This design was run with a modified .lib file in place of the original IHP SG13G2 PDK's. Gate delays, capacitances and power were changed (see the excerpt below), so these are not the results of the original IHP SG13G2. The PDK's .lef, .gds and wire RC files are unchanged.

$ cat config.mk
export PLATFORM = ihp-sg13g2
export DESIGN_NAME = mem_arbiter
export DESIGN_NICKNAME = d
export VERILOG_FILES = /design/src/rtl/mem_arbiter.sv
export SDC_FILE = /design/constraint.sdc
export NUM_CORES = 1
export LEC_CHECK = 0
export BUFFER_PORTS_ARGS = -buffer_cell sg13g2_buf_2
export CAP_MARGIN = 20
export CORE_ASPECT_RATIO = 0.75
export CORE_UTILIZATION = 52
export DETAILED_ROUTE_END_ITERATION = 12
export LIB_FILES = /design/modified/sg13g2_stdcell_typ_1p20V_25C.lib
export PLACE_DENSITY_LB_ADDON = 0.08
export RECOVER_POWER = 25
export SLEW_MARGIN = 5
export SYNTH_ARGS = -nofsm -noshare
export SYNTH_HDL_FRONTEND = slang
export SYNTH_SLANG_ARGS = --single-unit
$ cat constraint.sdc
create_clock -name clk -period 1.1 [get_ports clk]
set_input_delay 0.165 -clock clk [delete_from_list [all_inputs] [get_ports clk]]
set_output_delay 0.165 -clock clk [all_outputs]
set_load 0.01 [all_outputs]
$ cat src/rtl/mem_arbiter.sv
// Round-robin arbiter and sequencer sharing one single-port word memory between
// an instruction-fetch port and a load/store port; sub-word stores run as read-modify-write.
module mem_arbiter #(
  parameter int ADDR_WIDTH = 32
) (
  input  logic                  clk,
  input  logic                  resetn,
  input  logic                  i_req_valid,
  output logic                  i_req_ready,
  input  logic [ADDR_WIDTH-1:0] i_addr,
  output logic                  i_rsp_valid,
  output logic [31:0]           i_rsp_data,
  input  logic                  d_req_valid,
  output logic                  d_req_ready,
  input  logic [ADDR_WIDTH-1:0] d_addr,
  input  logic                  d_we,
  input  logic [31:0]           d_wdata,
  input  logic [3:0]            d_wstrb,
  output logic                  d_rsp_valid,
  output logic [31:0]           d_rsp_data,
  output logic [ADDR_WIDTH-1:0] mem_address,
  output logic [31:0]           mem_data_out,
  input  logic [31:0]           mem_data_in,
  output logic                  mem_we
);
  typedef enum logic [1:0] {
    S_IDLE   = 2'd0,
    S_ACCESS = 2'd1,
    S_MERGE  = 2'd2,
    S_RESP   = 2'd3
  } state_t;

  localparam logic PORT_FETCH = 1'b0;
  localparam logic [ADDR_WIDTH-1:0] WORD_MASK = {{(ADDR_WIDTH-2){1'b1}}, 2'b00};

  state_t                state_q, state_d;
  logic                  last_grant_q, last_grant_d;
  logic                  port_q, port_d;
  logic [ADDR_WIDTH-1:0] addr_q, addr_d;
  logic                  we_q, we_d;
  logic [31:0]           wdata_q, wdata_d;
  logic [3:0]            wstrb_q, wstrb_d;
  logic [31:0]           old_q, old_d;
  logic [31:0]           i_rsp_q, i_rsp_d;
  logic [31:0]           d_rsp_q, d_rsp_d;
  logic                  grant_data_s, accept_i_s, accept_d_s;
  logic                  full_s, partial_s;

  function automatic logic [31:0] merge_lanes(input logic [31:0] old_w,
                                              input logic [31:0] new_w,
                                              input logic [3:0]  strb);
    logic [31:0] res;
    for (int n = 0; n < 4; n++) begin
      res[8*n +: 8] = strb[n] ? new_w[8*n +: 8] : old_w[8*n +: 8];
    end
    return res;
  endfunction

  // On a tie the port that did not win last time gets the grant.
  assign grant_data_s = d_req_valid & (~i_req_valid | (last_grant_q == PORT_FETCH));
  assign accept_i_s   = resetn & (state_q == S_IDLE) & i_req_valid & ~grant_data_s;
  assign accept_d_s   = resetn & (state_q == S_IDLE) & grant_data_s;
  assign i_req_ready  = accept_i_s;
  assign d_req_ready  = accept_d_s;

  assign full_s    = we_q & (wstrb_q == 4'b1111);
  assign partial_s = we_q & (wstrb_q != 4'b1111) & (wstrb_q != 4'b0000);

  // State and request registers.
  always_ff @(posedge clk or negedge resetn) begin
    if (!resetn) begin
      state_q      <= S_IDLE;
      last_grant_q <= PORT_FETCH;
      port_q       <= PORT_FETCH;
      addr_q       <= '0;
      we_q         <= 1'b0;
      wdata_q      <= 32'h0000_0000;
      wstrb_q      <= 4'b0000;
      old_q        <= 32'h0000_0000;
      i_rsp_q      <= 32'h0000_0000;
      d_rsp_q      <= 32'h0000_0000;
    end else begin
      state_q      <= state_d;
      last_grant_q <= last_grant_d;
      port_q       <= port_d;
      addr_q       <= addr_d;
      we_q         <= we_d;
      wdata_q      <= wdata_d;
      wstrb_q      <= wstrb_d;
      old_q        <= old_d;
      i_rsp_q      <= i_rsp_d;
      d_rsp_q      <= d_rsp_d;
    end
  end

  // Sequencer next state; response registers load only on entry to RESP.
  always_comb begin
    state_d      = state_q;
    last_grant_d = last_grant_q;
    port_d       = port_q;
    addr_d       = addr_q;
    we_d         = we_q;
    wdata_d      = wdata_q;
    wstrb_d      = wstrb_q;
    old_d        = old_q;
    i_rsp_d      = i_rsp_q;
    d_rsp_d      = d_rsp_q;
    case (state_q)
      S_IDLE: begin
        if (accept_i_s | accept_d_s) begin
          state_d      = S_ACCESS;
          last_grant_d = accept_d_s;
          port_d       = accept_d_s;
          if (accept_d_s) begin
            addr_d  = d_addr & WORD_MASK;
            we_d    = d_we;
            wdata_d = d_wdata;
            wstrb_d = d_wstrb;
          end else begin
            addr_d  = i_addr & WORD_MASK;
            we_d    = 1'b0;
            wdata_d = wdata_q;
            wstrb_d = 4'b0000;
          end
        end else begin
          state_d = S_IDLE;
        end
      end
      S_ACCESS: begin
        old_d = mem_data_in;
        if (partial_s) begin
          state_d = S_MERGE;
        end else if (port_q == PORT_FETCH) begin
          state_d = S_RESP;
          i_rsp_d = mem_data_in;
        end else begin
          state_d = S_RESP;
          d_rsp_d = mem_data_in;
        end
      end
      S_MERGE: begin
        state_d = S_RESP;
        d_rsp_d = old_q;
      end
      S_RESP:  state_d = S_IDLE;
      default: state_d = S_IDLE;
    endcase
  end

  // Write strobe and data come from state alone, so reset cancels a pending write.
  always_comb begin
    mem_we       = 1'b0;
    mem_data_out = wdata_q;
    case (state_q)
      S_ACCESS: begin
        if (full_s) begin
          mem_we = 1'b1;
        end else begin
          mem_we = 1'b0;
        end
      end
      S_MERGE: begin
        mem_we       = 1'b1;
        mem_data_out = merge_lanes(old_q, wdata_q, wstrb_q);
      end
      default: mem_we = 1'b0;
    endcase
  end

  assign mem_address = addr_q;
  assign i_rsp_valid = (state_q == S_RESP) & (port_q == PORT_FETCH);
  assign d_rsp_valid = (state_q == S_RESP) & (port_q != PORT_FETCH);
  assign i_rsp_data  = i_rsp_q;
  assign d_rsp_data  = d_rsp_q;

endmodule

$ cat ihp-sg13g2_excerpts/config.mk
# Some lines of ihp-sg13g2/config.mk
# A value set with ?= is a default, which the design's own settings replace.
export DONT_USE_CELLS += \
sg13g2_lgcp_1 \
sg13g2_sighold \
sg13g2_slgcp_1 \
sg13g2_dfrbp_2
export IO_PLACER_V ?= Metal2
export IO_PLACER_H ?= Metal3
export MIN_ROUTING_LAYER    ?= Metal2
export MAX_ROUTING_LAYER    ?= Metal5
$ cat ihp-sg13g2_excerpts/tech.lef
# Some lines of ihp-sg13g2/lef/sg13g2_tech.lef
LAYER Metal2
  TYPE ROUTING ;
  DIRECTION VERTICAL ;
  PITCH 0.48 ;
  WIDTH 0.20 ;
END Metal2
LAYER Metal3
  TYPE ROUTING ;
  DIRECTION HORIZONTAL ;
  PITCH 0.42 ;
  WIDTH 0.20 ;
END Metal3
LAYER Metal4
  TYPE ROUTING ;
  DIRECTION VERTICAL ;
  PITCH 0.48 ;
  WIDTH 0.20 ;
END Metal4
LAYER Metal5
  TYPE ROUTING ;
  DIRECTION HORIZONTAL ;
  PITCH 0.42 ;
  WIDTH 0.20 ;
END Metal5
# Some lines of ihp-sg13g2/lef/sg13g2_stdcell.lef
SITE CoreSite
  CLASS CORE ;
  SIZE 0.48 BY 3.78 ;
END CoreSite
$ cat ihp-sg13g2_excerpts/setRC.tcl
# Some lines of ihp-sg13g2/setRC.tcl
# Resistance in kohm and capacitance in pF, per um of wire. Final timing uses extracted values instead.
set_layer_rc -layer Metal2 -resistance 2.53519E-03 -capacitance 1.69121E-04
set_layer_rc -layer Metal3 -resistance 1.54329E-03 -capacitance 1.82832E-04
set_layer_rc -layer Metal4 -resistance 6.31424E-04 -capacitance 1.66454E-04
set_layer_rc -layer Metal5 -resistance 6.84051E-04 -capacitance 8.57431E-05
set_wire_rc -signal -resistance 2.07259E-03 -capacitance 1.73072E-04
set_wire_rc -clock -resistance 2.48603E-03 -capacitance 1.44812E-04
$ cat ihp-sg13g2_excerpts/modified/cells.lib
/* Modified .lib (not the original IHP SG13G2 values) */
/* An excerpt, not the whole library; the values are the modified ones that the flow read. Cells:
   for some kinds of gate, the type with the most instances after synthesis (run 1). Some cells of
   the worst setup path after layout (run 1) are included. Delay tables are given for some arcs of
   that path, cut to the rows and columns near its slews and loads. Of an arc's conditions, only
   those that set its delay on the path are kept. The other tables are samples, cut to their first
   index points. Other cells, attributes and tables are omitted. */
/* /design/modified/sg13g2_stdcell_typ_1p20V_25C.lib (modified) */
library (sg13g2_stdcell_typ_1p20V_25C) {
  delay_model : table_lookup;
  capacitive_load_unit (1,pf);
  leakage_power_unit : "1pW";
  time_unit : "1ns";
  voltage_unit : "1V";
  nom_voltage : 1.2;
  power_lut_template (POWER_7x7ds1) {
    variable_1 : input_transition_time;
    variable_2 : total_output_net_capacitance;
  }
  lu_table_template (TIMING_DELAY_7x7ds1) {
    variable_1 : input_net_transition;
    variable_2 : total_output_net_capacitance;
  }
  power_lut_template (passive_POWER_7x1ds1) {
    variable_1 : input_transition_time;
  }
  cell (sg13g2_a22oi_1) {
    area : 10.8486;
    cell_leakage_power : 176.359;
    pin (Y) {
      direction : "output";
      function : "!((A1*A2)+(B1*B2))";
      max_capacitance : 0.3;
      timing () {
        related_pin : "A1";
        timing_sense : negative_unate;
        timing_type : combinational;
        cell_rise (TIMING_DELAY_7x7ds1) {
          index_1 ("0.0186, 0.0966, 0.174");
          index_2 ("0.001, 0.0234");
          values ( \
            "0.0329859, 0.113185", \
            "0.0500371, 0.133502", \
            "0.0601768, 0.150413" \
          );
        }
      }
      internal_power () {
        related_pin : "B2";
        rise_power (POWER_7x7ds1) {
          index_1 ("0.0186, 0.0966, 0.174");
          index_2 ("0.001, 0.0234");
          values ( \
            "0.00284514, 0.0031138", \
            "0.00255399, 0.00286519", \
            "0.00261161, 0.00284385" \
          );
        }
      }
    }
    pin (A1) {
      direction : "input";
      capacitance : 0.00415884;
      rise_capacitance : 0.00412796;
      fall_capacitance : 0.00418971;
    }
    pin (A2) {
      direction : "input";
      capacitance : 0.00414822;
      rise_capacitance : 0.00421706;
      fall_capacitance : 0.0040794;
    }
    pin (B1) {
      direction : "input";
      capacitance : 0.00407075;
      rise_capacitance : 0.00425457;
      fall_capacitance : 0.00388694;
    }
    pin (B2) {
      direction : "input";
      capacitance : 0.00404062;
      rise_capacitance : 0.00412558;
      fall_capacitance : 0.00395568;
    }
  }
  cell (sg13g2_and2_1) {
    area : 9.072;
    cell_leakage_power : 217.424;
    pin (X) {
      direction : "output";
      function : "(A*B)";
      max_capacitance : 0.3;
      timing () {
        related_pin : "A";
        timing_sense : positive_unate;
        timing_type : combinational;
        cell_rise (TIMING_DELAY_7x7ds1) {
          index_1 ("0.0186, 0.0966");
          index_2 ("0.001, 0.0234");
          values ( \
            "0.053701, 0.109416", \
            "0.0797746, 0.136278" \
          );
        }
      }
    }
    pin (A) {
      direction : "input";
      capacitance : 0.00355958;
      rise_capacitance : 0.00356212;
      fall_capacitance : 0.00355704;
    }
    pin (B) {
      direction : "input";
      capacitance : 0.00355057;
      rise_capacitance : 0.0036253;
      fall_capacitance : 0.00347584;
    }
  }
  cell (sg13g2_buf_1) {
    area : 7.2576;
    cell_leakage_power : 238.285;
    pin (X) {
      direction : "output";
      function : "A";
      max_capacitance : 0.3;
    }
    pin (A) {
      direction : "input";
      capacitance : 0.00235393;
      rise_capacitance : 0.00238444;
      fall_capacitance : 0.00232341;
    }
  }
  cell (sg13g2_buf_8) {
    area : 23.5872;
    pin (X) {
      direction : "output";
      function : "A";
      max_capacitance : 2.4;
      timing () {
        related_pin : "A";
        timing_sense : positive_unate;
        timing_type : combinational;
        cell_rise (TIMING_DELAY_7x7ds1) {
          index_1 ("0.0186, 0.0966");
          index_2 ("0.001, 0.1872");
          values ( \
            "0.0391093, 0.0900977", \
            "0.0655749, 0.117387" \
          );
        }
      }
    }
    pin (A) {
      direction : "input";
      capacitance : 0.00890841;
      rise_capacitance : 0.0090572;
      fall_capacitance : 0.00875963;
    }
  }
  cell (sg13g2_dfrbpq_1) {
    area : 48.9888;
    cell_leakage_power : 1056.77;
    pin (Q) {
      direction : "output";
      function : "IQ";
      max_capacitance : 0.3;
    }
    pin (CLK) {
      direction : "input";
      capacitance : 0.00304665;
      rise_capacitance : 0.00326629;
      fall_capacitance : 0.0027904;
      internal_power () {
        rise_power (passive_POWER_7x1ds1) {
          index_1 ("0.0186, 0.0966");
          values ( \
            "0.0114887, 0.0110869" \
          );
        }
      }
    }
    pin (D) {
      direction : "input";
      capacitance : 0.00156158;
      rise_capacitance : 0.00155048;
      fall_capacitance : 0.00157269;
    }
    pin (RESET_B) {
      direction : "input";
      capacitance : 0.00559533;
      rise_capacitance : 0.00560625;
      fall_capacitance : 0.00558622;
    }
    ff (IQ,IQN) {
      clear : "RESET_B'";
      clocked_on : "CLK";
      next_state : "D";
    }
  }
  cell (sg13g2_dfrbpq_2) {
    area : 50.8032;
    pin (Q) {
      direction : "output";
      function : "IQ";
      max_capacitance : 0.6;
      timing () {
        related_pin : "CLK";
        timing_sense : non_unate;
        timing_type : rising_edge;
        cell_fall (TIMING_DELAY_7x7ds1) {
          index_1 ("0.0186, 0.0966, 0.174");
          index_2 ("0.001, 0.0468");
          values ( \
            "0.133437, 0.183335", \
            "0.163498, 0.213339", \
            "0.18375, 0.233587" \
          );
        }
      }
    }
    pin (CLK) {
      direction : "input";
      capacitance : 0.00305697;
      rise_capacitance : 0.00327698;
      fall_capacitance : 0.00280028;
    }
    pin (D) {
      direction : "input";
      capacitance : 0.00156561;
      rise_capacitance : 0.00155466;
      fall_capacitance : 0.00157656;
    }
    pin (RESET_B) {
      direction : "input";
      capacitance : 0.00564379;
      rise_capacitance : 0.00565519;
      fall_capacitance : 0.0056343;
    }
    ff (IQ,IQN) {
      clear : "RESET_B'";
      clocked_on : "CLK";
      next_state : "D";
    }
  }
  cell (sg13g2_inv_1) {
    area : 5.4432;
    cell_leakage_power : 97.0249;
    pin (Y) {
      direction : "output";
      function : "!(A)";
      max_capacitance : 0.3;
      timing () {
        related_pin : "A";
        timing_sense : negative_unate;
        timing_type : combinational;
        cell_rise (TIMING_DELAY_7x7ds1) {
          index_1 ("0.0186, 0.0966, 0.174");
          index_2 ("0.001, 0.0234");
          values ( \
            "0.0148066, 0.0611258", \
            "0.02868, 0.0917129", \
            "0.0356107, 0.115942" \
          );
        }
      }
    }
    pin (A) {
      direction : "input";
      capacitance : 0.00301082;
      rise_capacitance : 0.00306516;
      fall_capacitance : 0.0029565;
    }
  }
  cell (sg13g2_mux2_1) {
    area : 18.144;
    cell_leakage_power : 581.36;
    pin (X) {
      direction : "output";
      function : "(!S*A0)+(S*A1)";
      max_capacitance : 0.3;
      timing () {
        related_pin : "S";
        timing_sense : negative_unate;
        timing_type : combinational;
        when : "(A0 * !A1)";
        cell_fall (TIMING_DELAY_7x7ds1) {
          index_1 ("0.0186, 0.0966");
          index_2 ("0.001, 0.0234, 0.039");
          values ( \
            "0.113658, 0.167841, 0.197465", \
            "0.141033, 0.195158, 0.224882" \
          );
        }
      }
      internal_power () {
        related_pin : "S";
        rise_power (POWER_7x7ds1) {
          index_1 ("0.0186, 0.0966");
          index_2 ("0.001, 0.0234");
          values ( \
            "0.00835063, 0.00870078", \
            "0.0082666, 0.00859899" \
          );
        }
      }
    }
    pin (A0) {
      direction : "input";
      capacitance : 0.00367033;
      rise_capacitance : 0.00372637;
      fall_capacitance : 0.00361427;
    }
    pin (A1) {
      direction : "input";
      capacitance : 0.00380769;
      rise_capacitance : 0.00386351;
      fall_capacitance : 0.00375186;
    }
    pin (S) {
      direction : "input";
      capacitance : 0.00666641;
      rise_capacitance : 0.0067275;
      fall_capacitance : 0.00660532;
    }
  }
  cell (sg13g2_nand2b_1) {
    area : 9.072;
    pin (Y) {
      direction : "output";
      function : "!(!A_N*B)";
      max_capacitance : 0.3;
      timing () {
        related_pin : "A_N";
        timing_sense : positive_unate;
        timing_type : combinational;
        cell_fall (TIMING_DELAY_7x7ds1) {
          index_1 ("0.0186, 0.0966, 0.174");
          index_2 ("0.001, 0.0234");
          values ( \
            "0.0375902, 0.0952116", \
            "0.0569149, 0.114892", \
            "0.068904, 0.12706" \
          );
        }
      }
    }
    pin (A_N) {
      direction : "input";
      capacitance : 0.00316147;
      rise_capacitance : 0.00320366;
      fall_capacitance : 0.00311929;
    }
    pin (B) {
      direction : "input";
      capacitance : 0.00426577;
      rise_capacitance : 0.00443263;
      fall_capacitance : 0.00409893;
    }
  }
  cell (sg13g2_nand3_1) {
    area : 9.072;
    cell_leakage_power : 132.521;
    pin (Y) {
      direction : "output";
      function : "!(A*B*C)";
      max_capacitance : 0.3;
    }
    pin (A) {
      direction : "input";
      capacitance : 0.00406048;
      rise_capacitance : 0.00411119;
      fall_capacitance : 0.00400976;
    }
    pin (B) {
      direction : "input";
      capacitance : 0.00424338;
      rise_capacitance : 0.00439202;
      fall_capacitance : 0.00409474;
    }
    pin (C) {
      direction : "input";
      capacitance : 0.00420063;
      rise_capacitance : 0.00437135;
      fall_capacitance : 0.00402991;
    }
  }
  cell (sg13g2_nor2_1) {
    area : 7.2576;
    cell_leakage_power : 89.5574;
    pin (Y) {
      direction : "output";
      function : "!(A+B)";
      max_capacitance : 0.3;
    }
    pin (A) {
      direction : "input";
      capacitance : 0.00370963;
      rise_capacitance : 0.00367486;
      fall_capacitance : 0.0037444;
    }
    pin (B) {
      direction : "input";
      capacitance : 0.00356125;
      rise_capacitance : 0.00365118;
      fall_capacitance : 0.00347131;
    }
  }
  cell (sg13g2_nor2_2) {
    area : 10.8864;
    pin (Y) {
      direction : "output";
      function : "!(A+B)";
      max_capacitance : 0.3;
      timing () {
        related_pin : "A";
        timing_sense : negative_unate;
        timing_type : combinational;
        cell_rise (TIMING_DELAY_7x7ds1) {
          index_1 ("0.0186, 0.0966");
          index_2 ("0.001, 0.0234, 0.039");
          values ( \
            "0.0370309, 0.0998308, 0.142466", \
            "0.0589644, 0.128684, 0.172068" \
          );
        }
      }
    }
    pin (A) {
      direction : "input";
      capacitance : 0.00708005;
      rise_capacitance : 0.00702427;
      fall_capacitance : 0.00713583;
    }
    pin (B) {
      direction : "input";
      capacitance : 0.00683727;
      rise_capacitance : 0.00701637;
      fall_capacitance : 0.00665816;
    }
  }
  cell (sg13g2_o21ai_1) {
    area : 9.072;
    cell_leakage_power : 219.087;
    pin (Y) {
      direction : "output";
      function : "!((A1+A2)*B1)";
      max_capacitance : 0.3;
      timing () {
        related_pin : "A1";
        timing_sense : negative_unate;
        timing_type : combinational;
        cell_rise (TIMING_DELAY_7x7ds1) {
          index_1 ("0.0186, 0.0966");
          index_2 ("0.001, 0.0234, 0.039");
          values ( \
            "0.0681783, 0.2281, 0.337604", \
            "0.0972553, 0.261153, 0.370945" \
          );
        }
      }
    }
    pin (A1) {
      direction : "input";
      capacitance : 0.0047876;
      rise_capacitance : 0.00491914;
      fall_capacitance : 0.00465607;
    }
    pin (A2) {
      direction : "input";
      capacitance : 0.00474365;
      rise_capacitance : 0.00500911;
      fall_capacitance : 0.0044782;
    }
    pin (B1) {
      direction : "input";
      capacitance : 0.00455767;
      rise_capacitance : 0.00468546;
      fall_capacitance : 0.00442989;
    }
  }
  cell (sg13g2_or4_1) {
    area : 14.5152;
    cell_leakage_power : 263.111;
    pin (X) {
      direction : "output";
      function : "(A+B+C+D)";
      max_capacitance : 0.3;
      timing () {
        related_pin : "A";
        timing_sense : positive_unate;
        timing_type : combinational;
        cell_rise (TIMING_DELAY_7x7ds1) {
          index_1 ("0.0186, 0.0966, 0.174");
          index_2 ("0.001, 0.0234");
          values ( \
            "0.0547155, 0.111125", \
            "0.0896103, 0.145896", \
            "0.113723, 0.171009" \
          );
        }
      }
    }
    pin (A) {
      direction : "input";
      capacitance : 0.00320893;
      rise_capacitance : 0.00322526;
      fall_capacitance : 0.0031926;
    }
    pin (B) {
      direction : "input";
      capacitance : 0.00309647;
      rise_capacitance : 0.00313999;
      fall_capacitance : 0.00305295;
    }
    pin (C) {
      direction : "input";
      capacitance : 0.00305584;
      rise_capacitance : 0.00311906;
      fall_capacitance : 0.00299264;
    }
    pin (D) {
      direction : "input";
      capacitance : 0.00295404;
      rise_capacitance : 0.00308335;
      fall_capacitance : 0.00282473;
    }
  }
  cell (sg13g2_tielo) {
    area : 7.2576;
    cell_leakage_power : 93.7138;
    pin (L_LO) {
      direction : "output";
      function : "0";
    }
  }
}
(results with the modified .lib)
Word level (Yosys, flattened, before mapping)
Index checks and enable logic that the tools add are counted.
- bitwise operators: 16
- reductions and logical operators: 7
- multiplexer cells: 16
- eq/ne operators: 7
- operators with widths (kind ; count):
    two-way mux 32 bit ; 4
    one-hot mux 32 bit (2 select lines) ; 1
    two-way mux 8 bit ; 4
    bitwise AND 1 bit ; 10
    AND reduction 3 bit ; 3
    one-hot mux 2 bit (4 select lines) ; 1
    equality test 2 bit, second input constant ; 2
    equality test 4 bit, second input constant ; 1
    two-way mux 1 bit ; 4
    two-way mux 4 bit ; 1
    != test 2 bit, second input constant ; 2
    != test 4 bit, second input constant ; 1
    NOT 1 bit ; 4
    nonzero test 4 bit ; 1
    equality test 2 x 1 -> 1 bit, second input constant ; 1
    zero test 2 bit ; 1
    bitwise OR 1 bit ; 2
    one-hot mux 1 bit (2 select lines) ; 1
    AND reduction 2 bit ; 1
    nonzero test 2 bit ; 1
- input port bits: 137
- logic and storage cells: 55
- flip-flop bits (word level): 168

Longest topological paths before layout
Gate-level depths: netlist (run 1).
- word-level depth: 8
- gate-level depth with buffers: 9

Least setup slack after synthesis (run 1)
No wires, ideal clock.
- kind: register to register
- start point: reg state_q[0]
- end point: reg addr_q[22], in the netlist mem_address[22]
- arrival time: 0.770 ns
- required time: 1.004 ns
- stages on the path, launching flop included: 9
- slack: 0.234 ns
- library setup time: 0.096 ns
- cell sequence: dfrbpq_1 buf_8 nor2_2 buf_8 and4_1 buf_8 buf_16 mux2_1 mux2_1
- word-level cells in the longest chain between the ends: 6
- elaborated cells on any way between the ends: 8
- those cells by class: 1 x mux; 5 x bitwise; 2 x reduce/logical
- RTL lines (what ; line ; RTL):
    start, declared ; 36 ; state_t state_q, state_d;
    start signal, assigned ; 83 ; state_q <= state_d;
    zero test 2 bit (*) ; 61, 62, 108 ;
    bitwise AND 1 bit ; 61, 62 ;
    bitwise AND 1 bit (2 in series) ; 61 ; assign accept_i_s = resetn & (state_q == S_IDLE) & i_req_valid & ~grant_data_s;
    bitwise OR 1 bit ; 110 ; if (accept_i_s | accept_d_s) begin
    AND reduction 2 bit (no line) ; -- ;
    end signal, assigned ; 86 ; addr_q <= addr_d;
    end, declared ; 39 ; logic [ADDR_WIDTH-1:0] addr_q, addr_d;
Mark *: on every way between the ends. The rest lies on a longest branch, timed or not.
A chain may end at the register's enable or synchronous reset.

Worst setup path in the final report (run 1)
- start point: reg state_q[0]
- end point: out mem_data_out[27]
- word-level cells in the longest chain between the ends: 2
- RTL lines (what ; line ; RTL):
    equality test 2 bit ; 154 ; case (state_q)
    two-way mux 32 bit ; 154 ;
    end, declared ; 22 ; output logic [31:0] mem_data_out,
Every way passes these cells.

Cells and area after synthesis (run 1), for the excerpt's cell types
- instances and area (cell type ; count ; area (um2)):
    mux2_1 ; 188 ; 3411.1
    dfrbpq_1 ; 166 ; 8132.1
    a22oi_1 ; 37 ; 401.4
    nand3_1 ; 35 ; 317.5
    o21ai_1 ; 35 ; 317.5
    and2_1 ; 32 ; 290.3
    buf_1 ; 26 ; 188.7
    buf_8 ; 10 ; 235.9
    inv_1 ; 6 ; 32.7
    nor2_1 ; 5 ; 36.3
    nand2b_1 ; 4 ; 36.3
    or4_1 ; 1 ; 14.5
    nor2_2 ; 1 ; 10.9
    tielo ; 1 ; 7.3
    other types (10) ; 70 ; 885.4
    total ; 617 ; 14317.8

Slew, load and delay along the final worst setup path (run 1)
Extracted parasitics: loads include the wires, and delays are computed at the effective capacitance, not at the whole load.
- kind: register to output
- clock arrival at the launching flip-flop: 0.2499 ns
- arcs (cell type ; timing arc ; edge in and out ; wire delay to the input (ns) ; slew at the input (ns) ; load (pF) ; arc delay (ns) ; arrival at the output (ns)):
    dfrbpq_2 ; CLK to Q ; rise to fall ; 0.0000 ; 0.0203 ; 0.0251 ; 0.1602 ; 0.4101
    nand2b_1 ; A_N to Y ; fall to fall ; 0.0001 ; 0.0407 ; 0.0047 ; 0.0526 ; 0.4628
    buf_4 ; A to X ; fall to fall ; 0.0000 ; 0.0254 ; 0.0482 ; 0.0686 ; 0.5314
    nor2_2 ; A to Y ; fall to rise ; 0.0004 ; 0.0353 ; 0.0170 ; 0.0875 ; 0.6192
    buf_8 ; A to X ; rise to rise ; 0.0002 ; 0.0862 ; 0.0764 ; 0.0809 ; 0.7004
    mux2_1 ; S to X ; rise to fall ; 0.0040 ; 0.0372 ; 0.0063 ; 0.1329 ; 0.8374
    buf_2 ; A to X ; fall to fall ; 0.0001 ; 0.0356 ; 0.0163 ; 0.0625 ; 0.8999
- arrival time: 0.9003 ns
- required time: 0.9350 ns
- slack: 0.0347 ns

(results with the modified .lib)
==> summary.md, run 1 <==
| Metric | Value |
|---|---|
| Outcome | `finished with violations` |
| Violated checks | `max-fanout violations` |
| IO buf count | `approximately 260` |
| Startpoint Class | `register` |
| Post-synthesis instance total | `slightly above 600` |
| Main combinational cell family by area after synthesis | `multiplexers` |
| CTS max path bufs | `3` |
| Metal4 routed WL | `between 700 and 800 um` |
| DR DRC count | `0` |
| CTS root buffer | `buf_8` |
| Critical path fanouts, max | `7` |
| CTS H-tree depth | `5` |
| Worst Max-Slew Pin Slew | `between 0.2 and 0.25 ns` |
| Hold Path Class | `in -> reg` |
| Core ar. | `about 27000 um2` |
| Io pins | `270` |
| GRT Residual Overflow | `0` |
| WP data arrival | `0.90 ns` |
| Number of synthesized register bits | `~170` |
| Final Hold Fails | `0` |
| CTS buffer count | `49` |
| Post-synthesis compound-gate area fraction | `0.0502` |
| Setup crit start | `state_q[0]$_DFF_PN0_` |
| Worst hold slack | `approximately 0.042 ns` |
| Metal3 Wirelength | `about 15 mm` |
| Total number of vias | `6207` |
| Synthesized area per cell | `between 20 and 25 um2` |
| Syn Std Cell Area | `approximately 14000 um2` |
| Final setup margin | `approximately 0.035 ns` |
| Share of cells above drive strength 1 | `0.347` |
| Primary FF master, synth | `dfrbpq_1` |
| WL/cell | `about 34 um` |
| Final std cells w/o fill | `992` |
| Layout fillers | `1182` |
| Post-Route WL | `roughly 34 mm` |
| Leakage power | `between 1000 and 1500 nW` |
| Crit. End Element | `output pin` |
| Area share of the largest cell type after synthesis | `0.568` |
| Post-synthesis cell type count | `24` |
| Post-synthesis xor/xnor area fraction | `0` |
| YS warnings | `1` |
| Max-fanout violation count | `1` |
| Worst EP required | `about 0.94 ns` |
| Ant diodes | `0` |
| Top cells by area, synth | `dfrbpq_1, mux2_1, a22oi_1` |
| Fmax | `0.939 GHz` |
| Metal2 Wirelength | `about 18 mm` |
| Top-count cell post-synth | `mux2_1` |
| Setup WS pre-CTS | `roughly 0.08 ns` |
| Finish-stage setup viols | `0` |
| Register area share after synthesis | `0.568` |
| Clock transition at path regs | `0.02 ns` |
| Area leader, netlist | `dfrbpq_1` |
| CTS tree | `done` |
| Tapcells | `0` |
| Number of global-route vias before repair | `roughly 6600` |
| Width of the chip | `227 um` |
| Area delta synth->final | `29.1%` |
| Slowest stage delay, CP | `between 0.15 and 0.2 ns` |
| GP Congestion | `about 0.53` |
| Total GRT Usage | `0.110` |
| Simple-gate portion of the synthesized area | `0.0841` |
| Crit path kind | `reg -> out` |
| R2r setup slk | `~0.070 ns` |
| Dpl cells | `just over 900` |
| Multiplexer area fraction after synthesis | `0.238` |
| Cell family with most CP delay | `buffers and inverters` |
| Cell depth of the worst setup path | `6` |
| Initial DRC Count | `440` |
| Synth cell count leaders | `mux2_1, dfrbpq_1, a22oi_1` |
| Site Rows | `37` |
| First-pass GRT wire length | `around 50 mm` |
| Crit path to | `mem_data_out[27]` |
| Worst rel slew slack | `0.915` |
| Clock Skew | `0.00376 ns` |
| Post-DP HPWL | `~27 mm` |
| R2r endpoint | `mem_address[17]$_DFFE_PN0P_` |
| Maxcap violations | `0` |
| Reg2reg start | `state_q[0]$_DFF_PN0_` |
| Fin. max-slew vios | `0` |
| Vias per cell | `6.26` |
| Worst vdd ir | `around 0.040 V` |
| Largest net degree at the start of global routing | `17` |
| Cts hold-fix bufs | `0` |
| Final Critical Period | `between 1 and 1.5 ns` |
| Power Dens Cells | `around 1700 nW/um2` |
| R2R depth | `7` |
| RSZ-0062 raised after global routing | `yes` |
| Post-route ant nets | `0` |
| Initial antenna violation count | `0` |
| Clock Latency Late Sink | `approximately 0.25 ns` |
| Crit path cell chain | `nand2b_1 -> buf_4 -> nor2_2 -> buf_8 -> mux2_1 -> buf_2` |
| Critical path's slowest cell | `dfrbpq_2` |
| Buffers & Inverters on Critical Path | `3` |
| CTS sink count | `~170` |
| Chip Height | `between 150 and 200 um` |
| Nets@finish | `approximately 1100` |
| Initial Util | `0.536` |
| Tcrit/Tclk final | `0.968` |
| Die area | `approximately 40000 um2` |
| DRT Pass-1 Iters | `6` |
-- what timing repair did --
action | CTS | global route
pin swaps | 1 | 3
resized for setup | 13 | 12
setup buffers | 4 | 2
gates cloned | 0 | 0
setup endpoints to repair | 33 | 32
endpoints found under the hold margin | 0 | 0
-- report_power, final --
part,switching [W],internal [W]
logic,0.00485,0.00515
registers,0.00148,0.0130
clock network,0.00207,0.00466
total,0.00840,0.0228
-- final cells by class --
| class | instances | area, um2 | area share |
|---|---|---|---|
| Multi-Input combinational cell | 385 | 5350 | 0.290 |
| Clock buffer | 49 | 1500 | 0.0814 |
| Timing Repair Buffer | 378 | 3410 | 0.184 |
| Clock inverter | 6 | 32.7 | 0.00177 |
| Sequential cell | 166 | 8140 | 0.440 |
| Tie cell | 2 | 14.5 | 0.000785 |
| Inverter | 6 | 32.7 | 0.00177 |
-- sequential cells by signal (all words and copies together), names as in the netlist --
register     flops
d_rsp_data      32
i_rsp_data      32
mem_address     30
old_q           32
port_q           1
state_q          2
wdata_q         32
we_q             1
wstrb_q          4
-- kinds of logic after synthesis --
kind of cell           after synthesis
AO/OA/AOI/OAI                       72
other                                1
flip-flops                         166
multiplexers                       188
buffers and inverters               65
AND/OR/NAND/NOR                    125
-- worst register-to-register path, stage delays in order (launching register included) --
cell      delay [ns]
dfrbpq_2        0.16
nor2_2          0.06
and4_1          0.16
buf_8           0.06
buf_1           0.11
buf_1           0.12
mux2_1          0.16
mux2_1          0.10
-- layout by cell type, fill, tap and decap left out, drive strengths merged --
cell and instances:
or4 1, nand3b 1, and4 2, dfrbpq 166, a22oi 37, nand4 33
nand2 5, tielo 2, and3 2, o21ai 35, and2 32, mux2 188
buf 427, nand3 35, nor2b 3, nand2b 4, or2 1, nor2 6
inv 12
-- through the flow --
step | utilization | setup TNS, ns | total power, W | area, um2
after floorplan | - | 0 | 0.0204 | 14300
after global placement | 0.628 | 0 | 0.0239 | 16800
after detailed placement | 0.628 | 0 | 0.0243 | 16800
after CTS | 0.689 | -0.000813 | 0.0312 | 18400
after global routing | 0.692 | -0.272 | 0.0326 | 18500
final | 0.692 | 0 | 0.0312 | 18500
-- worst min path at each step --
stage          slack, ns                    from                      to  depth (start not counted)
6_report            0.04              d_wstrb[3]  wstrb_q[3]$_DFFE_PN0P_                          3
5_1_grt             0.02              d_wstrb[3]  wstrb_q[3]$_DFFE_PN0P_                          3
4_1_cts             0.03              d_wstrb[3]  wstrb_q[3]$_DFFE_PN0P_                          3
3_5_place_dp        0.24        we_q$_DFFE_PN0P_        we_q$_DFFE_PN0P_                          2
3_3_place_gp        0.24  wstrb_q[2]$_DFFE_PN0P_  wstrb_q[2]$_DFFE_PN0P_                          2
2_1_floorplan       0.23  wstrb_q[0]$_DFFE_PN0P_  wstrb_q[0]$_DFFE_PN0P_                          2
-- metal layers --
| metal | vias up | track usage | part of all wire |
|---|---|---|---|
| Metal1 | 3141 | - | - |
| Metal3 | 138 | 0.175 | 0.44 |
| Metal4 | 2 | 0 | 0.021 |
| Metal2 | 2926 | 0.276 | 0.53 |
| Metal5 | - | 0 | 0.0011 |
No activity file was read; power rests on OpenSTA's default activity.
==> run 2: changes to the inputs <==
--- a/config.mk
+++ b/config.mk
@@ -5,10 +5,11 @@
 export SDC_FILE = /design/constraint.sdc
 export NUM_CORES = 1
 export LEC_CHECK = 0
+export ABC_AREA = 1
 export BUFFER_PORTS_ARGS = -buffer_cell sg13g2_buf_2
 export CAP_MARGIN = 20
 export CORE_ASPECT_RATIO = 0.75
-export CORE_UTILIZATION = 52
+export CORE_UTILIZATION = 53
 export DETAILED_ROUTE_END_ITERATION = 12
 export LIB_FILES = /design/modified/sg13g2_stdcell_typ_1p20V_25C.lib
 export PLACE_DENSITY_LB_ADDON = 0.08
(results with the modified .lib)
==> summary.md, run 2 <==
| Metric | Value |
|---|---|
| Outcome | `finished with violations` |
| Violated checks | `max-fanout violations` |
| Psw | `0.00897 W (+6.7%)` |
| Final Critical Period | `1.04 ns (-0.0206 ns)` |
| Post-route ant nets | `0 (unchanged)` |
| CTS max path bufs | `3 (unchanged)` |
| Tcrit/Tclk final | `0.950 (-0.0188)` |
| Finish-stage setup viols | `0 (unchanged)` |
| Max-fanout violation count | `1 (unchanged)` |
| DR DRC count | `0 (unchanged)` |
| Worst EP required | `0.94 ns (about the same)` |
| Clock power share | `0.219 (+0.003)` |
| Largest net degree at the start of global routing | `17 (unchanged)` |
| Crit. End Element | `output pin` |
| RSZ-0062 raised after global routing | `no` |
| Clock transition at path regs | `0.02 ns (about the same)` |
| Initial antenna violation count | `0 (unchanged)` |
| YS warnings | `1 (unchanged)` |
| Power Dens Cells | `1580 nW/um2 (-6.4%)` |
| Register area share after synthesis | `0.553 (-0.0148)` |
| Chip Height | `179 um (+0.30%)` |
| Io pins | `270 (unchanged)` |
| Share of cells above drive strength 1 | `0.315 (-0.0319)` |
| Tapcells | `0 (unchanged)` |
| CTS tree | `done` |
| Main combinational cell family by area after synthesis | `simple AND/OR/NAND/NOR gates` |
| Area leader, netlist | `dfrbpq_1` |
| Startpoint Class | `register` |
| Post-synthesis xor/xnor area fraction | `0 (unchanged)` |
| Critical path fanouts, max | `7 (unchanged)` |
| Ant diodes | `0 (unchanged)` |
| Most frequent cells in the layout | `buf_2, nand2_1, dfrbpq_1` |
| Fin util | `0.723 (+0.0310)` |
| CTS buffer count | `49 (unchanged)` |
| Flop pwr share | `0.453 (-0.010)` |
| Total GRT Usage | `0.107 (-0.00323)` |
| Primary FF master, synth | `dfrbpq_1` |
| Area delta synth->final | `32.0%` |
| Post-Route WL | `33.8 mm (-0.67%)` |
| Post-DP HPWL | `26.2 mm (-2.4%)` |
| Nets@finish | `1432 (+27%)` |
| Hold Path Class | `in -> reg` |
| Die area | `40700 um2 (+0.61%)` |
| Total number of vias | `6866 (+11%)` |
| Vias per cell | `5.29 (-16%)` |
| Post-synthesis instance total | `874 (+42%)` |
| Most common cell after layout, fill and taps aside | `buf_2` |
| WP data arrival | `0.88 ns (-0.02 ns)` |
| Int Power | `0.0217 W (-4.8%)` |
| Worst Max-Slew Pin Slew | `0.189 ns (-0.0231 ns)` |
| CTS H-tree depth | `5 (unchanged)` |
| DRT Pass-1 Iters | `4 (-2)` |
| Share of total power in combinational logic | `0.328 (+0.007)` |
| Number of global-route vias before repair | `7151 (+7.7%)` |
| Initial Util | `0.547 (+0.0116)` |
| Clock Latency Late Sink | `0.26 ns (about the same)` |
| Post-route setup TNS | `0 ns (unchanged)` |
| Simple-gate portion of the synthesized area | `0.245 (+0.161)` |
| Area share of the largest cell type after synthesis | `0.553 (-0.0148)` |
| Post-synthesis compound-gate area fraction | `0.0839 (+0.0337)` |
| Width of the chip | `227 um (+0.31%)` |
| Clock Skew | `0.0266 ns (+0.0228 ns)` |
| Sw frac | `0.293 (+0.0231)` |
| Worst vdd ir | `0.0252 V (-38%)` |
| Post-synthesis cell type count | `21 (-13%)` |
| R2r setup slk | `0.15 ns (+0.08 ns)` |
| IO buf count | `263 (unchanged)` |
| Final Hold Fails | `0 (unchanged)` |
| Initial DRC Count | `300 (-32%)` |
| Synthesized area per cell | `16.8 um2 (-28%)` |
| Fmax | `0.957 GHz (+2.0%)` |
| Layout fillers | `1210 (+2.4%)` |
| Worst rel slew slack | `0.925 (+0.00923)` |
| GRT Residual Overflow | `0 (unchanged)` |
| Site Rows | `37 (unchanged)` |
| Top-count cell post-synth | `nand2_1` |
| First-pass GRT wire length | `49.7 mm (-1.6%)` |
| Core ar. | `26900 um2 (+0.50%)` |
| Top cells by area, synth | `dfrbpq_1, nand2_1, nand2_2` |
| Multiplexer area fraction after synthesis | `0.0395 (-0.199)` |
| Synth cell count leaders | `nand2_1, dfrbpq_1, nand2_2` |
| Crit path kind | `reg -> out` |
| WL/cell | `26.0 um (-24%)` |
| Fin. max-slew vios | `0 (unchanged)` |
| Syn Std Cell Area | `14700 um2 (+2.7%)` |
| CTS sink count | `166 (unchanged)` |
| Number of synthesized register bits | `166 (unchanged)` |
| GP Congestion | `0.573 (+7.3%)` |
| Maxcap violations | `0 (unchanged)` |
| CTS root buffer | `buf_8` |
| Leakage power | `1120 nW (-8.5%)` |
run 2: cell count changes in the layout (fill, tap and decap cells not counted), sizes merged, moves of 4 or more:
cell / previous run / this run
a21o: 0 / 5
nand4: 33 / 0
o21ai: 35 / 66
nor2: 6 / 34
a21oi: 0 / 63
mux2: 188 / 32
inv: 12 / 53
nand2b: 4 / 36
and2: 32 / 0
nand3: 35 / 39
a22oi: 37 / 0
nand2: 5 / 326
dlygate4sd3: 0 / 42
run 2: power groups by stage:
stage / clock, W / sequential, W / combinational [W]
6_report: 0.00672 / 0.0139 / 0.0101
5_1_grt: 0.00707 / 0.0141 / 0.0111
4_1_cts: 0.00676 / 0.0139 / 0.0100
3_5_place_dp: 0 / 0.0139 / 0.00987
3_3_place_gp: 0 / 0.0139 / 0.00973
2_1_floorplan: 0 / 0.0140 / 0.00635
run 2: timing repair:
action                                 in CTS  in global routing
setup endpoints to repair                  21                 12
gates cloned                                0                  0
resized for setup                           6                  3
endpoints found under the hold margin       0                 53
hold buffers                                0                 42
pin swaps                                   1                  3
setup buffers                               5                  6
run 2: layout make-up:
cell class / instances / area [um2] / area share
Sequential cell: 166 / 8130 / 0.419
Multi-Input combinational cell: 606 / 5430 / 0.280
Timing Repair Buffer: 423 / 4000 / 0.206
Clock buffer: 49 / 1500 / 0.0775
Inverter: 47 / 294 / 0.0151
Clock inverter: 6 / 32.7 / 0.00168
Tie cell: 2 / 14.5 / 0.000748
run 2: final timing paths:
path | start | to | cells past startpoint
hold / removal | mem_data_in[29] | i_rsp_data[29]$_DFFE_PN0P_ | 3
max in group asynchronous | resetn | wdata_q[12]$_DFFE_PN0P_ | 4
setup / recovery | state_q[0]$_DFF_PN0_ | mem_data_out[26] | 7
min in group asynchronous | resetn | old_q[26]$_DFFE_PN0P_ | 1
hold reg to reg | i_rsp_data[16]$_DFFE_PN0P_ | i_rsp_data[16]$_DFFE_PN0P_ | 2
setup reg to reg | state_q[1]$_DFF_PN0_ | wdata_q[24]$_DFFE_PN0P_ | 8
run 2: worst max-delay path: stages (launching register included):
cell and delay, ns:
dfrbpq_2 0.15, inv_1 0.05, nand2_2 0.06, inv_8 0.03
nand2b_2 0.05, buf_1 0.08, o21ai_1 0.13, buf_2 0.08
run 2: routing by layer:
layer / global-route usage / vias to the layer above / wire, um
Metal4: 0.00154 / 0 / 556
Metal5: 0 / - / 0
Metal1: - / 3763 / -
Metal3: 0.177 / 92 / 15100
Metal2: 0.256 / 3011 / 18200
run 2: stage by stage:
step                cell area (um2)  std cells  total power (W)  hold slack, ns  setup slack (ns)
global placement              17100       1191           0.0236           0.208            0.0962
finish                        19400       1299           0.0306          0.0439            0.0553
CTS                           18700       1251           0.0307         0.00800           0.00905
floorplan                     14700        875           0.0204           0.220             0.364
global route                  19400       1299           0.0323        0.000837           0.00143
detailed placement            17100       1191           0.0238           0.210            0.0839
run 2: cell families after synthesis:
logic type / count (synthesis)
AO/OA/AOI/OAI: 134
multiplexers: 32
buffers and inverters: 101
flip-flops: 166
AND/OR/NAND/NOR: 440
other: 1
==> run 3: changes to the inputs <==
--- a/config.mk
+++ b/config.mk
@@ -8,13 +8,14 @@
 export ABC_AREA = 1
 export BUFFER_PORTS_ARGS = -buffer_cell sg13g2_buf_2
 export CAP_MARGIN = 20
+export CELL_PAD_IN_SITES_DETAIL_PLACEMENT = 0
+export CELL_PAD_IN_SITES_GLOBAL_PLACEMENT = 2
 export CORE_ASPECT_RATIO = 0.75
-export CORE_UTILIZATION = 53
+export CORE_UTILIZATION = 34
 export DETAILED_ROUTE_END_ITERATION = 12
 export LIB_FILES = /design/modified/sg13g2_stdcell_typ_1p20V_25C.lib
 export PLACE_DENSITY_LB_ADDON = 0.08
 export RECOVER_POWER = 25
-export SLEW_MARGIN = 5
 export SYNTH_ARGS = -nofsm -noshare
 export SYNTH_HDL_FRONTEND = slang
 export SYNTH_SLANG_ARGS = --single-unit
(results with the modified .lib)
==> summary.md, run 3 (synthesized netlist as in run 2, its figures left out) <==
| Metric | Value |
|---|---|
| Clock Skew | `0.00900 ns (-0.0176 ns)` |
| WP data arrival | `0.86 ns (-0.02 ns)` |
| Reg2reg start | `state_q[1]$_DFF_PN0_` |
| Most frequent cells in the layout | `buf_2, nand2_1, dfrbpq_1` |
| Power Dens Cells | `1630 nW/um2 (+3.4%)` |
| Fmax | `0.976 GHz (+2.0%)` |
| Worst vdd ir | `0.0571 V (+130%)` |
| Critical path's slowest cell | `dfrbpq_2` |
| Clock Latency Late Sink | `0.25 ns (about the same)` |
| Core ar. | `42600 um2 (+58%)` |
| Tapcells | `0 (unchanged)` |
| Vias per cell | `5.30 (+0.23%)` |
| Clock transition at path regs | `0.02 ns (about the same)` |
| Io pins | `270 (unchanged)` |
| Worst EP required | `0.94 ns (about the same)` |
| Area delta synth->final | `27.9%` |
| Slowest stage delay, CP | `0.15 ns (about the same)` |
| Final Hold Fails | `0 (unchanged)` |
| Violated checks | `max-fanout violations` |
| Total number of vias | `6707 (-2.3%)` |
| IO buf count | `263 (unchanged)` |
| CTS buffer count | `49 (unchanged)` |
| CTS sink count | `166 (unchanged)` |
| Ant diodes | `0 (unchanged)` |
| GP Congestion | `0.561 (-2.0%)` |
| R2R depth | `8 (unchanged)` |
| Critical path fanouts, max | `6 (-1)` |
| Maxcap violations | `0 (unchanged)` |
| Setup WS pre-CTS | `0.0960 ns (+0.0120 ns)` |
| Cell family with most CP delay | `buffers and inverters` |
| Initial Util | `0.345 (-0.202)` |
| GRT Residual Overflow | `0 (unchanged)` |
| CTS tree | `done` |
| CTS H-tree depth | `5 (unchanged)` |
| Max-fanout violation count | `1 (unchanged)` |
| DRT Pass-1 Iters | `4 (unchanged)` |
| Outcome | `finished with violations` |
| Cells on Worst Hold Path | `3 (unchanged)` |
| CTS max path bufs | `3 (unchanged)` |
| Worst Max-Slew Pin Slew | `0.211 ns (+0.0216 ns)` |
| Fin. max-slew vios | `0 (unchanged)` |
| Post-Route WL | `36.9 mm (+9.1%)` |
| Nets@finish | `1399 (-2.3%)` |
| Buffers & Inverters on Critical Path | `5 (+1)` |
| R2r endpoint | `wdata_q[26]$_DFFE_PN0P_` |
| Leakage power | `2680 nW (+140%)` |
| Post-route ant nets | `0 (unchanged)` |
| Die area | `59200 um2 (+45%)` |
| Largest net degree at the start of global routing | `17 (unchanged)` |
| Number of global-route vias before repair | `7384 (+3.3%)` |
| HP Start | `mem_data_in[28]` |
| Initial DRC Count | `204 (-32%)` |
| Crit path cell chain | `inv_2 -> nand2_2 -> inv_8 -> nand2b_2 -> buf_2 -> buf_1 -> nand2_1 -> o21ai_1 -> buf_2` |
| Post-DP HPWL | `29.4 mm (+12%)` |
| Startpoint Class | `register` |
| Width of the chip | `275 um (+21%)` |
| Total GRT Usage | `0.0814 (-0.0252)` |
| Finish-stage setup viols | `0 (unchanged)` |
| Hold Path Class | `in -> reg` |
| Initial antenna violation count | `0 (unchanged)` |
| Chip Height | `215 um (+20%)` |
| Most frequent CP cell | `buf_2` |
| WL/cell | `29.1 um (+12%)` |
| Final Critical Period | `1.02 ns (-0.0202 ns)` |
| Layout fillers | `2657 (+120%)` |
| CTS root buffer | `buf_8` |
| First-pass GRT wire length | `54.0 mm (+8.8%)` |
| Post-route setup TNS | `0 ns (unchanged)` |
| Endpoint with the worst hold slack | `i_rsp_data[28]$_DFFE_PN0P_` |
| Tcrit/Tclk final | `0.931 (-0.0183)` |
| Final setup margin | `0.0755 ns (+0.0202 ns)` |
| Most common cell after layout, fill and taps aside | `buf_2` |
| Crit path kind | `reg -> out` |
| Site Rows | `47 (+27%)` |
| R2r setup slk | `0.09 ns (-0.06 ns)` |
| Share of cells above drive strength 1 | `0.328 (+0.0129)` |
| DR DRC count | `0 (unchanged)` |
| Worst rel slew slack | `0.916 (-0.00861)` |
| Crit. End Element | `output pin` |
run 3: cell count changes in the layout (fill, tap and decap cells not counted):
cell,delta
inv_1,-1
dlygate4sd3_1,-42
buf_8,-1
inv_2,+1
buf_1,+5
dfrbpq_1,-1
buf_4,+5
dfrbpq_2,+1
run 3: how the worst max path moves through the flow:
stage                               startpoint                         end  slack (ns)  cells after the start
after CTS                 state_q[0]$_DFF_PN0_             mem_data_out[9]       0.008                      7
after global placement    state_q[0]$_DFF_PN0_  d_rsp_data[10]$_DFFE_PN0P_        0.10                      7
after floorplan           state_q[0]$_DFF_PN0_            mem_data_out[10]        0.36                      7
after detailed placement  state_q[0]$_DFF_PN0_  d_rsp_data[11]$_DFFE_PN0P_         0.1                      7
final                     state_q[0]$_DFF_PN0_             mem_data_out[0]        0.08                      9
after global routing      state_q[0]$_DFF_PN0_             mem_data_out[2]      -0.004                      6
run 3: report_power, final:
part / switching, W / total (W) / internal (W)
clock network: 0.00212 / 0.00679 / 0.00466
registers: 0.00105 / 0.0139 / 0.0128
logic: 0.00589 / 0.0100 / 0.00415
total: 0.00907 / 0.0307 / 0.0216
run 3: cell type report:
class / instances / area (um2) / share of cell area
Clock buffer: 49 / 1500 / 0.0800
Multi-Input combinational cell: 606 / 5430 / 0.289
Inverter: 47 / 296 / 0.0157
Clock inverter: 6 / 32.7 / 0.00174
Sequential cell: 166 / 8140 / 0.433
Timing Repair Buffer: 390 / 3400 / 0.181
Tie cell: 2 / 14.5 / 0.000772
run 3: worst register-to-register path, stage delays in order (launching register included):
cell	delay, ns
dfrbpq_2	0.16
inv_1	0.04
nand3_1	0.03
inv_1	0.04
nand2_2	0.04
buf_1	0.14
buf_2	0.12
buf_1	0.18
mux2_1	0.17
run 3: metrics by stage:
step / cell area, um2 / hold slack [ns] / util / power [W] / std cells
5_1_grt: 18800 / 0.00405 / 0.442 / 0.0325 / 1266
3_3_place_gp: 17200 / 0.209 / 0.403 / 0.0240 / 1200
3_5_place_dp: 17200 / 0.210 / 0.403 / 0.0241 / 1200
4_1_cts: 18800 / 0.0110 / 0.441 / 0.0310 / 1261
2_1_floorplan: 14700 / 0.220 / - / 0.0204 / 875
6_report: 18800 / 0.0378 / 0.442 / 0.0307 / 1266
run 3: timing repair:
action                     4_1_cts  5_1_grt
resized for setup                6        5
setup endpoints to repair       26       33
hold buffers                     0        0
pin swaps                        2        4
setup buffers                    6        5
run 3: metal layers:
layer	wire length (um)	GRT usage	vias up
Metal1	-	-	3702
Metal2	19200	0.189	2987
Metal3	17500	0.142	18
Metal4	97	0	0
Metal5	0	0	-
